File: src/rtl/alu_seq_exec.sv
`default_nettype none
// ============================================================================
//  Module      : alu_seq_exec
//  Description : Multi-cycle ALU execution unit for the 16-bit RISC datapath.
//                AND/OR/ADD/NOR/SUB/SLT finish in one cycle. SLL/SRL run on a
//                serial shifter that moves one bit position per cycle.
//                Requests arrive over a valid/ready handshake, and results
//                leave over a second valid/ready handshake.
//  Ports       : clk          - system clock, rising edge
//                reset        - synchronous active-high reset
//                in_valid     - request valid
//                in_ready     - unit idle and able to accept a request
//                alucontrol   - 3-bit operation code
//                a, b         - operands (b[S-1:0] is the shift amount)
//                out_valid    - result valid
//                out_ready    - consumer accepts result
//                result, zero - registered result and (result == 0) flag
//  Revision    : 1.0 - initial release
// ============================================================================
module alu_seq_exec #(
    parameter int N = 16
) (
    input  logic         clk,
    input  logic         reset,
    input  logic         in_valid,
    output logic         in_ready,
    input  logic [2:0]   alucontrol,
    input  logic [N-1:0] a,
    input  logic [N-1:0] b,
    output logic         out_valid,
    input  logic         out_ready,
    output logic [N-1:0] result,
    output logic         zero
);

    localparam int c_SHW = $clog2(N);
    localparam logic [c_SHW-1:0] c_CNT_ZERO = '0;
    localparam logic [c_SHW-1:0] c_CNT_ONE  = {{(c_SHW-1){1'b0}}, 1'b1};

    typedef enum logic [1:0] {
        S_IDLE  = 2'b00,
        S_SHIFT = 2'b01,
        S_DONE  = 2'b10
    } state_t;

    state_t             r_state;
    state_t             w_state_next;

    logic [N-1:0]       r_shreg;
    logic [c_SHW-1:0]   r_cnt;
    logic               r_dir_right;
    logic [N-1:0]       r_result;
    logic               r_zero;

    logic [N-1:0]       w_alu_res;
    logic [N-1:0]       w_shift_next;
    logic [c_SHW-1:0]   w_k;
    logic               w_is_shift;
    logic               w_start_shift;
    logic               w_accept;
    logic               w_ready;

    // Reset is gated in so that a request presented alongside reset is
    // never accepted and in_ready reads low throughout reset.
    assign w_ready       = (r_state == S_IDLE) && !reset;
    assign w_accept      = in_valid && w_ready;
    assign w_k           = b[c_SHW-1:0];
    assign w_is_shift    = (alucontrol[2:1] == 2'b11);
    assign w_start_shift = w_is_shift && (w_k != c_CNT_ZERO);

    // Single-cycle operations. For shifts this path only serves k == 0,
    // where the result is simply a.
    always_comb begin
        w_alu_res = '0;
        case (alucontrol)
            3'b000:  w_alu_res = a & b;
            3'b001:  w_alu_res = a | b;
            3'b010:  w_alu_res = a + b;
            3'b011:  w_alu_res = ~(a | b);
            3'b100:  w_alu_res = a - b;
            3'b101:  w_alu_res = {{(N-1){1'b0}}, ($signed(a) < $signed(b))};
            default: w_alu_res = a;
        endcase
    end

    assign w_shift_next = r_dir_right ? {1'b0, r_shreg[N-1:1]}
                                      : {r_shreg[N-2:0], 1'b0};

    // ---------------- FSM state register ----------------
    always_ff @(posedge clk) begin
        if (reset) begin
            r_state <= S_IDLE;
        end else begin
            r_state <= w_state_next;
        end
    end

    // ---------------- FSM next state ----------------
    always_comb begin
        w_state_next = r_state;
        case (r_state)
            S_IDLE: begin
                if (w_accept) begin
                    w_state_next = w_start_shift ? S_SHIFT : S_DONE;
                end
            end
            S_SHIFT: begin
                if (r_cnt == c_CNT_ONE) begin
                    w_state_next = S_DONE;
                end
            end
            S_DONE: begin
                if (out_ready) begin
                    w_state_next = S_IDLE;
                end
            end
            default: w_state_next = S_IDLE;
        endcase
    end

    // ---------------- datapath ----------------
    always_ff @(posedge clk) begin
        if (reset) begin
            r_shreg     <= '0;
            r_cnt       <= '0;
            r_dir_right <= 1'b0;
            r_result    <= '0;
            r_zero      <= 1'b0;
        end else begin
            case (r_state)
                S_IDLE: begin
                    if (w_accept) begin
                        if (w_start_shift) begin
                            r_shreg     <= a;
                            r_cnt       <= w_k;
                            r_dir_right <= alucontrol[0];
                        end else begin
                            r_result <= w_alu_res;
                            r_zero   <= (w_alu_res == '0);
                        end
                    end
                end
                S_SHIFT: begin
                    r_shreg <= w_shift_next;
                    r_cnt   <= r_cnt - c_CNT_ONE;
                    // Last shift step: publish the final value directly.
                    if (r_cnt == c_CNT_ONE) begin
                        r_result <= w_shift_next;
                        r_zero   <= (w_shift_next == '0);
                    end
                end
                default: begin
                    // DONE holds result/zero stable under backpressure.
                end
            endcase
        end
    end

    assign in_ready  = w_ready;
    assign out_valid = (r_state == S_DONE);
    assign result    = r_result;
    assign zero      = r_zero;

endmodule
`default_nettype wire

File: config.mk
export PLATFORM = asap7
export DESIGN_NAME = alu_seq_exec
export DESIGN_NICKNAME = d
export VERILOG_FILES = /design/src/rtl/alu_seq_exec.sv
export SDC_FILE = /design/constraint.sdc
export NUM_CORES = 1
export LEC_CHECK = 0
export BUFFER_PORTS_ARGS = -buffer_cell BUFx2_ASAP7_75t_R
export CORE_MARGIN = 1
export CORE_UTILIZATION = 55
export CORNER = TC
export CTS_BUF_LIST = BUFx4_ASAP7_75t_R
export DETAILED_ROUTE_END_ITERATION = 16
export GPL_TIMING_DRIVEN = 0
export PLACE_DENSITY = 0.8
export REMOVE_ABC_BUFFERS = 1
export SLEW_MARGIN = 20
export SYNTH_ARGS = -nofsm -noshare
export SYNTH_HDL_FRONTEND = slang
export SYNTH_SLANG_ARGS = --single-unit
File: constraint.sdc
# times in ps, capacitances in fF
create_clock -name clk -period 383 [get_ports clk]
set_input_delay 19.15 -clock clk [delete_from_list [all_inputs] [get_ports clk]]
set_output_delay 19.15 -clock clk [all_outputs]
set_load 1 [all_outputs]
==> out/metrics.sh, run 1 <==
CLK_PIN_SLEW_WORST_PATHS_PS=23
GRT_PASS1_WL_MM=2.73
POST_SYNTHESIS_AVERAGE_CELL_AREA_UM2=0.112
POSTSYNTH.TOPFLOPCELL='DFFHQNx1_ASAP7_75t_R'
CLK-INSERTION-DELAY-LATE_PS=57
NETLIST-CELL-TYPE-COUNT=46
DP_HPWL_MM=1.32
FINAL_SETUP_VIOLATIONS=0
PORT_BUFFERS=57
POST-ROUTE-DRC-COUNT=0
DETAIL-ROUTE-ANTENNA-NETS=0
DETAIL_ROUTE.VIAS_PER_CELL=8.29
CTS_INSERTED_BUFFERS=5
CLOCK_TREE_FROM_TRITONCTS='done'
SLOWEST_STAGE='OR5x1_ASAP7_75t_R'
ALL_LAYER_GR_USAGE=0.108
SWITCHING_POWER_W=0.000220
CRITPATHLAUNCHTYPE='primary input'
SYNTH.YOSYS.WARNINGS=1
CRITICAL_PATH.MAX_FANOUT=8
CTS.PATH.MAX_BUFFERS=2
FIRST_GLOBAL_VIAS=5804
DESIGN.DIE.AREA_UM2=189
FLOORPLAN.INITIALDENSITY=0.559
CLOCK.FMAX_MHz=2640
LAYOUT-DRIVE-GT1-SHARE=0.431
DETAILED_ROUTER_ITERATION_COUNT_BEFORE_ANTENNA_REPAIR=4
SYN-INSTANCE-COUNT=677
TIMING.CRITICAL_PATH.SLOWEST_CELL_DELAY_PS=50
CTS_ROOT_BUFFER='BUFx4_ASAP7_75t_R'
ROW_COUNT=43
WL_PER_CELL_UM=2.24
MAX_SLEW.WORST_PIN.SLEW_PS=135
DESIGN.PORTCOUNT=58
ROUTED_WL_MM=1.75
CRIT_PATH_CELL_TRACE='BUFx3 -> INVx2 -> AND2x2 -> FAx1 -> MAJx2 -> OA211x2 -> OR4x1 -> NAND2x1 -> XNOR2x2 -> AO32x1 -> OR3x1 -> OR5x1 -> OAI22x1'
INTPOWER_W=0.000342
FINALNETCOUNT=735
GRT_OVERFLOW=0
OUTCOME='finished clean'
CELLPOWERDENSITY_nW_PER_UM2=7030
DETAILEDPLACE.WORSTSLACK_PS=-110
POWER.STATIC_LEAKAGE_nW=65.2
MIN-DELAY-PATH-CLASS='primary input to flop'
FINAL_HOLD_VIOL_COUNT=0
SEQ_POWER_SHARE=0.312
FINAL.MIN_CLOCK_PERIOD_PS=379
AREA_OF_THE_CORE_REGION_UM2=136
WORST_CLOCK_SKEW_PS=3.38
AREA_GROWTH_PCT=5.10
CLOCK_TREE.HTREE_LEVEL_COUNT=2
WORST-SETUP-PATH-TYPE='primary input to flop'
DPL_CELL_AREA_UM2=78.1
SHARE_OF_SYNTHESIZED_AREA_OCCUPIED_BY_FLIP_FLOPS_AND_LATCHES=0.153
WORST_IR_DROP_ON_VDD_uV=2380
TOTALPOWERFINAL_W=0.000562
SWITCHING_SHARE=0.391
HORIZONTAL_DIE_DIMENSION_UM=13.8
RELATIVE_CONTRIBUTION_OF_COMBINATIONAL_CELLS_TO_TOTAL_POWER=0.571
COUNT_OF_ANTENNA_DIODES_IN_THE_LAYOUT=0
RSZ0062_AT_GRT='no'
MAX_SLEW_VIOLATION_TOTAL_FROM_THE_FINAL_REPORT=0
GLOBALPLACE.CONGESTION=0.571
SYNTH_SEQ_CELLS=40
GRT_START_MAX_NET_PINS=33
SETUP_WS_PS=4.02
N_FILL_CELL=770
PLACED_CELLS=765
CRITPATHCAPTURETYPE='flop'
POWER_FRAC_CLOCK=0.116
POST_SYNTH_INSTANCE_AREA_UM2=76.1
DIE_Y_UM=13.8
CLOCK_SINK_COUNT=40
POST_LAYOUT_NONFILLER_INSTANCES=780
DR.FIRST_ITER.DRC_COUNT=173
LAYOUT.CELLS.MOST_COMMON='INVx1_ASAP7_75t_R'
ROUTED-VIA-COUNT=6467
CP_DATA_ARRIVAL_TIME_PS=423
MOST-COMMON-LAYOUT-CELLS='INVx1_ASAP7_75t_R, AO21x1_ASAP7_75t_R, BUFx2_ASAP7_75t_R'
ASYNC_FLOP_SHARE=0
MAXCAPVIOLCOUNT=0
TIMING.CRITICAL_PATH.REQUIRED_PS=427
FIN_CRIT_SH=0.989
FINAL_AREA_UM2=80.0
SLEW_HEADROOM=0.578
## power groups by stage
stage	Clock, W	Combinational (W)	Sequential (W)
2_1_floorplan	0	0.000241	0.000179
3_3_place_gp	0	0.000305	0.000181
3_5_place_dp	0	0.000313	0.000181
4_1_cts	0.0000655	0.000313	0.000176
5_1_grt	0.0000693	0.000334	0.000177
6_report	0.0000653	0.000321	0.000175
## what timing repair did
item	in CTS	in global routing
setup buffers	0	7
pin swaps	0	8
setup endpoints to repair	14	1
endpoints found under the hold margin	1	0
hold buffers	1	0
gates resized for setup	5	11
## synthesized netlist by cell type (5+ instances only)
master,count,area (um2)
AND2x2_ASAP7_75t_R,52,4.55
AND3x1_ASAP7_75t_R,22,1.92
AND4x1_ASAP7_75t_R,7,0.714
AO21x1_ASAP7_75t_R,61,5.34
AO221x1_ASAP7_75t_R,17,2.48
AO22x1_ASAP7_75t_R,14,1.84
AO32x1_ASAP7_75t_R,6,0.700
AOI211x1_ASAP7_75t_R,10,1.75
AOI21x1_ASAP7_75t_R,6,0.700
BUFx2_ASAP7_75t_R,37,2.70
BUFx3_ASAP7_75t_R,13,1.14
DFFHQNx1_ASAP7_75t_R,40,11.7
INVx1_ASAP7_75t_R,65,2.84
INVx2_ASAP7_75t_R,5,0.292
MAJx2_ASAP7_75t_R,34,4.46
NAND2x1_ASAP7_75t_R,31,2.71
NOR2x1_ASAP7_75t_R,42,3.67
OA211x2_ASAP7_75t_R,33,3.85
OA21x2_ASAP7_75t_R,30,3.06
OA222x2_ASAP7_75t_R,13,2.27
OAI21x1_ASAP7_75t_R,26,3.03
OR2x2_ASAP7_75t_R,18,1.57
OR3x1_ASAP7_75t_R,22,1.92
OR4x1_ASAP7_75t_R,12,1.22
XNOR2x2_ASAP7_75t_R,11,1.76
XOR2x2_ASAP7_75t_R,9,1.44
## worst max-delay path: cells and delay by family
| family | cells | cell delay, ps |
|---|---|---|
| buf+inv | 2 | 36 |
| xor+xnor | 1 | 36 |
| fa+ha+maj | 2 | 70 |
| simple gates | 5 | 172 |
| compound gates | 3 | 83 |
## sequential cells by signal, summed over array words and instances, names as in the netlist
register,count
zero,1
result,16
r_shreg,16
r_state,2
r_dir_right,1
r_cnt,4
## worst paths after layout
path | start | end | slack [ps] | depth (start not counted)
hold reg to reg | result[1] | result[1] | 58 | 1
setup reg to reg | r_state[1] | zero | 16 | 9
setup / recovery | a[0] | zero | 4 | 13
hold / removal | out_ready | r_state[1] | 2 | 4
## routing by layer
metal / track usage / wire length (um) / share of wire / vias to the layer above
M1: - / - / - / 2454
M2: 0.238 / 577 / 0.33 / 3458
M3: 0.234 / 892 / 0.51 / 503
M4: 0.0282 / 233 / 0.13 / 52
M5: 0.0218 / 43 / 0.025 / 0
M6: 0 / 0 / 0 / 0
M7: 0 / 0 / 0 / -
## final cells by class
class / count / area [um2] / area share
clock inverter: 2 / 0.117 / 0.00146
sequential: 40 / 11.7 / 0.146
tap: 86 / 2.51 / 0.0314
timing repair buffer: 67 / 5.18 / 0.0647
inverter: 70 / 3.19 / 0.0399
clock buffer: 5 / 0.510 / 0.00638
multi-input combinational: 510 / 56.8 / 0.710
## per-stage QoR
step                TNS (ps)  hold WS, ps   util
global placement       -1432         48.5  0.572
global route               0        0.879  0.588
floorplan               -537         13.9      -
finish                     0         2.07  0.588
CTS                    -7.82         1.13  0.580
detailed placement      -898         49.3  0.574
## logic make-up after synthesis
| group | Yosys count | synth area share |
|---|---|---|
| flops | 40 | 0.153 |
| xor+xnor | 25 | 0.0537 |
| buf+inv | 127 | 0.105 |
| compound gates | 229 | 0.358 |
| fa+ha+maj | 37 | 0.0659 |
| simple gates | 219 | 0.264 |
Power figures use the tool's default switching activity.
==> inputs of run 2 (changes only) <==
--- a/config.mk
+++ b/config.mk
@@ -6,13 +6,12 @@
 export NUM_CORES = 1
 export LEC_CHECK = 0
 export BUFFER_PORTS_ARGS = -buffer_cell BUFx2_ASAP7_75t_R
-export CORE_MARGIN = 1
 export CORE_UTILIZATION = 55
 export CORNER = TC
 export CTS_BUF_LIST = BUFx4_ASAP7_75t_R
 export DETAILED_ROUTE_END_ITERATION = 16
 export GPL_TIMING_DRIVEN = 0
-export PLACE_DENSITY = 0.8
+export PLACE_DENSITY = 0.77
 export REMOVE_ABC_BUFFERS = 1
 export SLEW_MARGIN = 20
 export SYNTH_ARGS = -nofsm -noshare
==> constraint.sdc (replaced) <==
# times in ps, capacitances in fF
create_clock -name clk -period 390 [get_ports clk]
set_input_delay 19.5 -clock clk [delete_from_list [all_inputs] [get_ports clk]]
set_output_delay 19.5 -clock clk [all_outputs]
set_load 1 [all_outputs]
==> run 2 against run 1 <==
Design area rose by 0.15%. First-iteration DRC count fell by 20%. Hold slack improved by 1.7 ps. Routed wire length fell by 0.69%. Non-clock buffer count rose by 2. Critical path depth did not move. Critical path type unchanged. Critical endpoint unchanged.
==> out/metrics.sh, run 2 (synthesis gave the netlist of run 1 again) <==
TIMING.CRITICAL_PATH.SLOWEST_CELL_DELAY_PS=50
POWER.STATIC_LEAKAGE_nW=65.5
FINAL.MIN_CLOCK_PERIOD_PS=385
ALL_LAYER_GR_USAGE=0.109
CLK_PIN_SLEW_WORST_PATHS_PS=23
FINAL_HOLD_VIOL_COUNT=0
FIN_CRIT_SH=0.988
SEQ_AREA_UM2=11.7
GRT_PASS1_WL_MM=2.75
LAYOUT.CELLS.MOST_COMMON='INVx1_ASAP7_75t_R'
FINALNETCOUNT=737
TOTALPOWERFINAL_W=0.000559
CELLPOWERDENSITY_nW_PER_UM2=6970
AREA_OF_THE_CORE_REGION_UM2=136
WORST_IR_DROP_ON_VDD_uV=2270
POST-ROUTE-DRC-COUNT=0
MIN-DELAY-PATH-CLASS='primary input to flop'
CRIT_PATH_CELL_TRACE='BUFx2 -> INVx2 -> AND2x2 -> FAx1 -> MAJx2 -> OA211x2 -> OR4x1 -> NAND2x1 -> XNOR2x2 -> AO32x1 -> OR3x1 -> OR5x1 -> OAI22x1'
SLEW_HEADROOM=0.328
CLK-INSERTION-DELAY-LATE_PS=57
DESIGN.DIE.AREA_UM2=189
WORST-SETUP-PATH-TYPE='primary input to flop'
COUNT_OF_ANTENNA_DIODES_IN_THE_LAYOUT=0
CLOCK_TREE_FROM_TRITONCTS='done'
MAX_SLEW_VIOLATION_TOTAL_FROM_THE_FINAL_REPORT=0
CLOCK.FMAX_MHz=2600
N_FILL_CELL=764
GRT_OVERFLOW=0
MAX_SLEW.WORST_PIN.SLEW_PS=215
OUTCOME='finished clean'
CRITPATHLAUNCHTYPE='primary input'
MAXCAPVIOLCOUNT=0
MOST-COMMON-LAYOUT-CELLS='INVx1_ASAP7_75t_R, AO21x1_ASAP7_75t_R, BUFx2_ASAP7_75t_R'
DR.FIRST_ITER.DRC_COUNT=139
CTS.PATH.MAX_BUFFERS=2
DETAILEDPLACE.WORSTSLACK_PS=-109
CLOCK_SINK_COUNT=40
FIRST_GLOBAL_VIAS=5864
CLOCK_TREE.HTREE_LEVEL_COUNT=2
CTS_INSERTED_BUFFERS=5
GRT_START_MAX_NET_PINS=33
HORIZONTAL_DIE_DIMENSION_UM=13.8
WL_PER_CELL_UM=2.22
GLOBALPLACE.CONGESTION=0.576
DP_HPWL_MM=1.31
ROUTED_WL_MM=1.74
PORT_BUFFERS=57
CRITPATHCAPTURETYPE='flop'
AREA_GROWTH_PCT=5.25
WORST_CLOCK_SKEW_PS=3.81
DETAILED_ROUTER_ITERATION_COUNT_BEFORE_ANTENNA_REPAIR=4
CP_DATA_ARRIVAL_TIME_PS=429
DETAIL_ROUTE.VIAS_PER_CELL=8.24
ROW_COUNT=43
SLOWEST_STAGE='OR5x1_ASAP7_75t_R'
FLOORPLAN.INITIALDENSITY=0.559
ROUTED-VIA-COUNT=6451
MULTI_INPUT_COMB_AREA_UM2=56.5
DETAIL-ROUTE-ANTENNA-NETS=0
SETUP_WS_PS=4.80
DESIGN.PORTCOUNT=58
CRITICAL_PATH.MAX_FANOUT=8
DIE_Y_UM=13.8
TIMING.CRITICAL_PATH.REQUIRED_PS=434
FINAL_SETUP_VIOLATIONS=0
LAYOUT-DRIVE-GT1-SHARE=0.430
CTS_ROOT_BUFFER='BUFx4_ASAP7_75t_R'
RSZ0062_AT_GRT='no'
-- run 2: final cells by class --
class	count	area share
Tap cell	86	0.0313
Timing Repair Buffer	69	0.0672
Clock inverter	1	0.000728
Inverter	70	0.0401
Clock buffer	7	0.00892
Sequential cell	40	0.146
Multi-Input combinational cell	510	0.706
-- run 2: per-layer routing --
metal / track usage / up-vias / routed length, um
M2: 0.255 / 3434 / 624
M6: 0.00397 / 0 / 2
M1: - / 2457 / -
M7: 0 / - / 0
M3: 0.225 / 499 / 851
M4: 0.0145 / 59 / 203
M5: 0.0303 / 2 / 55
-- run 2: critical path: cells and delay by family --
family / cells / cell delay (ps)
xor+xnor: 1 / 37
simple gates: 5 / 173
compound gates: 3 / 84
buf+inv: 2 / 41
fa+ha+maj: 2 / 69
-- run 2: through the flow --
step / std cells / setup TNS (ps) / utilization / instance area [um2] / hold WS [ps]
floorplan: 620 / -418 / - / 71.2 / 14.2
global placement: 763 / -1329 / 0.572 / 77.9 / 48.6
detailed placement: 766 / -734 / 0.576 / 78.3 / 51.1
CTS: 776 / 0 / 0.583 / 79.3 / 2.90
global route: 783 / 0 / 0.589 / 80.1 / 3.00
finish: 783 / 0 / 0.589 / 80.1 / 3.74
-- run 2: power breakdown --
part | switching, W | internal (W) | leakage, nW
sequential | 0.0000140 | 0.000158 | 8.91
combinational | 0.000161 | 0.000154 | 55.7
clock | 0.0000388 | 0.0000329 | 0.887
-- run 2: final timing paths --
check / startpoint / slack (ps) / endpoint / cells after the start
worst min-delay path: out_ready / 4 / r_state[1] / 4
worst max-delay path: a[0] / 5 / zero / 13
worst min register to register: result[1] / 58 / result[1] / 1
worst max register to register: r_state[1] / 9 / zero / 9
-- run 2: timing repair --
action,4_1_cts,5_1_grt
hold buffers,1,0
setup buffers,1,7
pin swaps,0,3
endpoints found under the setup margin,1,6
gates resized for setup,5,5
hold endpoints to repair,1,0
==> inputs of run 3 (changes only) <==
--- a/config.mk
+++ b/config.mk
@@ -5,13 +5,13 @@
 export SDC_FILE = /design/constraint.sdc
 export NUM_CORES = 1
 export LEC_CHECK = 0
+export ABC_AREA = 1
 export BUFFER_PORTS_ARGS = -buffer_cell BUFx2_ASAP7_75t_R
 export CORE_UTILIZATION = 55
 export CORNER = TC
-export CTS_BUF_LIST = BUFx4_ASAP7_75t_R
 export DETAILED_ROUTE_END_ITERATION = 16
 export GPL_TIMING_DRIVEN = 0
-export PLACE_DENSITY = 0.77
+export PLACE_DENSITY = 0.76
 export REMOVE_ABC_BUFFERS = 1
 export SLEW_MARGIN = 20
 export SYNTH_ARGS = -nofsm -noshare
==> run 3 against run 2 <==
Sequential share of layout area is 0.88 points lower. Synthesized area is 6.6% higher. Register-to-register slack better by 5 ps.
==> out/metrics.sh, run 3 <==
DR.FIRST_ITER.DRC_COUNT=81
LAYOUT.CELLS.MOST_COMMON='INVx1_ASAP7_75t_R'
YOSYSTOPAREACELLSHARE=0.144
SLEW_HEADROOM=0.352
DOMINANT_CELL_BY_COUNT_IN_THE_SYNTHESIZED_NETLIST='INVx1_ASAP7_75t_R'
POWER.STATIC_LEAKAGE_nW=69.7
WORST_CLOCK_SKEW_PS=3.28
CTS_INSERTED_BUFFERS=5
CLOCK.FMAX_MHz=2660
CTS.PATH.MAX_BUFFERS=2
DETAIL-ROUTE-ANTENNA-NETS=0
WORST_IR_DROP_ON_VDD_uV=1820
FINAL_CORE_UTIL=0.593
DESIGN.PORTCOUNT=58
WORST-SETUP-PATH-TYPE='flop to flop'
RSZ0062_AT_GRT='no'
DPL_CELL_AREA_UM2=84.0
CLOCK_TREE_FROM_TRITONCTS='done'
AREA_GROWTH_PCT=5.16
MAX_SLEW_VIOLATION_TOTAL_FROM_THE_FINAL_REPORT=0
SHARE_OF_SYNTHESIZED_AREA_OCCUPIED_BY_FLIP_FLOPS_AND_LATCHES=0.144
GRT_OVERFLOW=0
TIMING.CRITICAL_PATH.REQUIRED_PS=434
DETAILEDPLACE.WORSTSLACK_PS=-184
MOST-COMMON-LAYOUT-CELLS='INVx1_ASAP7_75t_R, NOR2x1_ASAP7_75t_R, NAND2x1_ASAP7_75t_R'
CRITICAL_PATH.MAX_FANOUT=19
GLOBALPLACE.CONGESTION=0.591
POST-ROUTE-DRC-COUNT=0
SYNTH_SEQ_CELLS=40
CRITPATHCAPTURETYPE='flop'
SETUP_WS_PS=13.5
ROUTED-VIA-COUNT=6362
DETAIL_ROUTE.VIAS_PER_CELL=7.10
COUNT_OF_ANTENNA_DIODES_IN_THE_LAYOUT=0
GRT_PASS1_WL_MM=2.83
FINALNETCOUNT=848
POSTSYNTH.TOPFLOPCELL='DFFHQNx1_ASAP7_75t_R'
CRITPATHLAUNCHTYPE='flop'
DIE_Y_UM=14.1
YOSYS-TOP-CELLS-AREA='DFFHQNx1_ASAP7_75t_R, NOR2x1_ASAP7_75t_R, AOI21x1_ASAP7_75t_R'
CLOCK_SINK_COUNT=40
MAX_SLEW.WORST_PIN.SLEW_PS=207
HORIZONTAL_DIE_DIMENSION_UM=14.1
GROUTE.LAYER.M2.USAGE=0.248
PORT_BUFFERS=57
FIRST_GLOBAL_VIAS=5998
GRT_START_MAX_NET_PINS=32
GLOBAL_ROUTE.USAGE.M3=0.236
CLK-INSERTION-DELAY-LATE_PS=56
FINAL_HOLD_VIOL_COUNT=0
FINAL.MIN_CLOCK_PERIOD_PS=376
CELLPOWERDENSITY_nW_PER_UM2=5480
DETAILED_ROUTER_ITERATION_COUNT_BEFORE_ANTENNA_REPAIR=4
POST_SYNTH_MOST_FREQUENT_CELLS='INVx1_ASAP7_75t_R, NOR2x1_ASAP7_75t_R, NAND2x1_ASAP7_75t_R'
SYN-INSTANCE-COUNT=781
DESIGN.DIE.AREA_UM2=200
CP_DATA_ARRIVAL_TIME_PS=421
FINAL_AREA_UM2=85.2
TOTALPOWERFINAL_W=0.000467
USE_M4=0.0201
NETLIST-CELL-TYPE-COUNT=35
DP_HPWL_MM=1.47
ASYNC_FLOP_SHARE=0
SYNTH.YOSYS.WARNINGS=1
LAYOUT-DRIVE-GT1-SHARE=0.293
ROW_COUNT=44
MAXCAPVIOLCOUNT=0
CLOCK_TREE.HTREE_LEVEL_COUNT=2
MIN-DELAY-PATH-CLASS='primary input to flop'
GRT_BUSIEST_LAYER='M2'
FLOORPLAN.INITIALDENSITY=0.564
POST_SYNTH_INSTANCE_AREA_UM2=81.1
POST_SYNTHESIS_AVERAGE_CELL_AREA_UM2=0.104
WL_PER_CELL_UM=1.98
ALL_LAYER_GR_USAGE=0.111
ROUTED_WL_MM=1.78
OUTCOME='finished clean'
SYNTH_TOP_CELL_BY_AREA='DFFHQNx1_ASAP7_75t_R'
AREA_OF_THE_CORE_REGION_UM2=144
FINAL_SETUP_VIOLATIONS=0
FIN_CRIT_SH=0.965
CTS_ROOT_BUFFER='BUFx4_ASAP7_75t_R'
N_FILL_CELL=822
CLK_PIN_SLEW_WORST_PATHS_PS=22
run 3: cell count changes in the layout (fill, tap and decap cells not counted), moves of 29 or more:
| cell | change |
|---|---|
| INVx1_ASAP7_75t_R | +45 |
| OA21x2_ASAP7_75t_R | +30 |
| NOR2x1_ASAP7_75t_R | +64 |
| AOI21x1_ASAP7_75t_R | +56 |
| MAJx2_ASAP7_75t_R | -30 |
| NAND2x1_ASAP7_75t_R | +48 |
| OAI21x1_ASAP7_75t_R | +31 |
| OA211x2_ASAP7_75t_R | -29 |
run 3: cell type report:
cell class                      instances  area [um2]  area share
Multi-Input combinational cell        578        60.2       0.707
Tap cell                               88        2.57      0.0301
Clock buffer                            8       0.773     0.00906
Sequential cell                        40        11.7       0.137
Inverter                              121        5.53      0.0648
Timing Repair Buffer                   61        4.48      0.0525
run 3: logic make-up after synthesis:
kind of cell | share of synthesized area
flip-flops | 0.144
AO/OA/AOI/OAI | 0.359
XOR/XNOR | 0.0556
AND/OR/NAND/NOR | 0.317
buffers and inverters | 0.114
adder cells (fa/ha/maj) | 0.0115
run 3: critical path, cell delays in order, from the launching register on:
cell                  delay [ps]
DFFHQNx1_ASAP7_75t_R          85
NAND2x1_ASAP7_75t_R           37
NOR2x1_ASAP7_75t_R            19
AND2x2_ASAP7_75t_R            37
OA21x2_ASAP7_75t_R            32
AND2x4_ASAP7_75t_R            30
INVx2_ASAP7_75t_R             43
AO21x1_ASAP7_75t_R            28
AO21x1_ASAP7_75t_R            18
OA211x2_ASAP7_75t_R           27
run 3: routing by layer:
| metal | wire, um | vias up |
|---|---|---|
| M1 | - | 2573 |
| M2 | 633 | 3374 |
| M3 | 890 | 361 |
| M4 | 186 | 54 |
| M5 | 68 | 0 |
| M6 | 0 | 0 |
| M7 | 0 | - |
run 3: power by group:
part | internal, W | switching, W | total [W]
combinational | 0.000102 | 0.000148 | 0.000250
clock | 0.0000329 | 0.0000381 | 0.0000710
sequential | 0.000139 | 0.00000715 | 0.000146
run 3: final timing paths:
path,startpoint,endpoint,slack (ps),depth (start not counted)
hold reg to reg,result[10],result[10],62,1
setup reg to reg,r_state[1],result[7],14,9
setup / recovery,r_state[1],result[7],14,9
hold / removal,out_ready,r_state[1],3,4
run 3: through the flow:
step	std cells	hold WS, ps	setup TNS [ps]
floorplan	739	14.2	-993
global placement	884	54.9	-3037
detailed placement	884	55.7	-3043
CTS	896	2.25	0
global route	896	1.63	0
finish	896	3.01	0
run 3: what timing repair did:
item / CTS / global route
endpoints found under the hold margin: 5 / 0
endpoints found under the setup margin: 35 / 3
hold buffers: 2 / 0
setup buffers: 2 / 0
pin swaps: 1 / 0
gates cloned: 0 / 0
resized for setup: 5 / 1
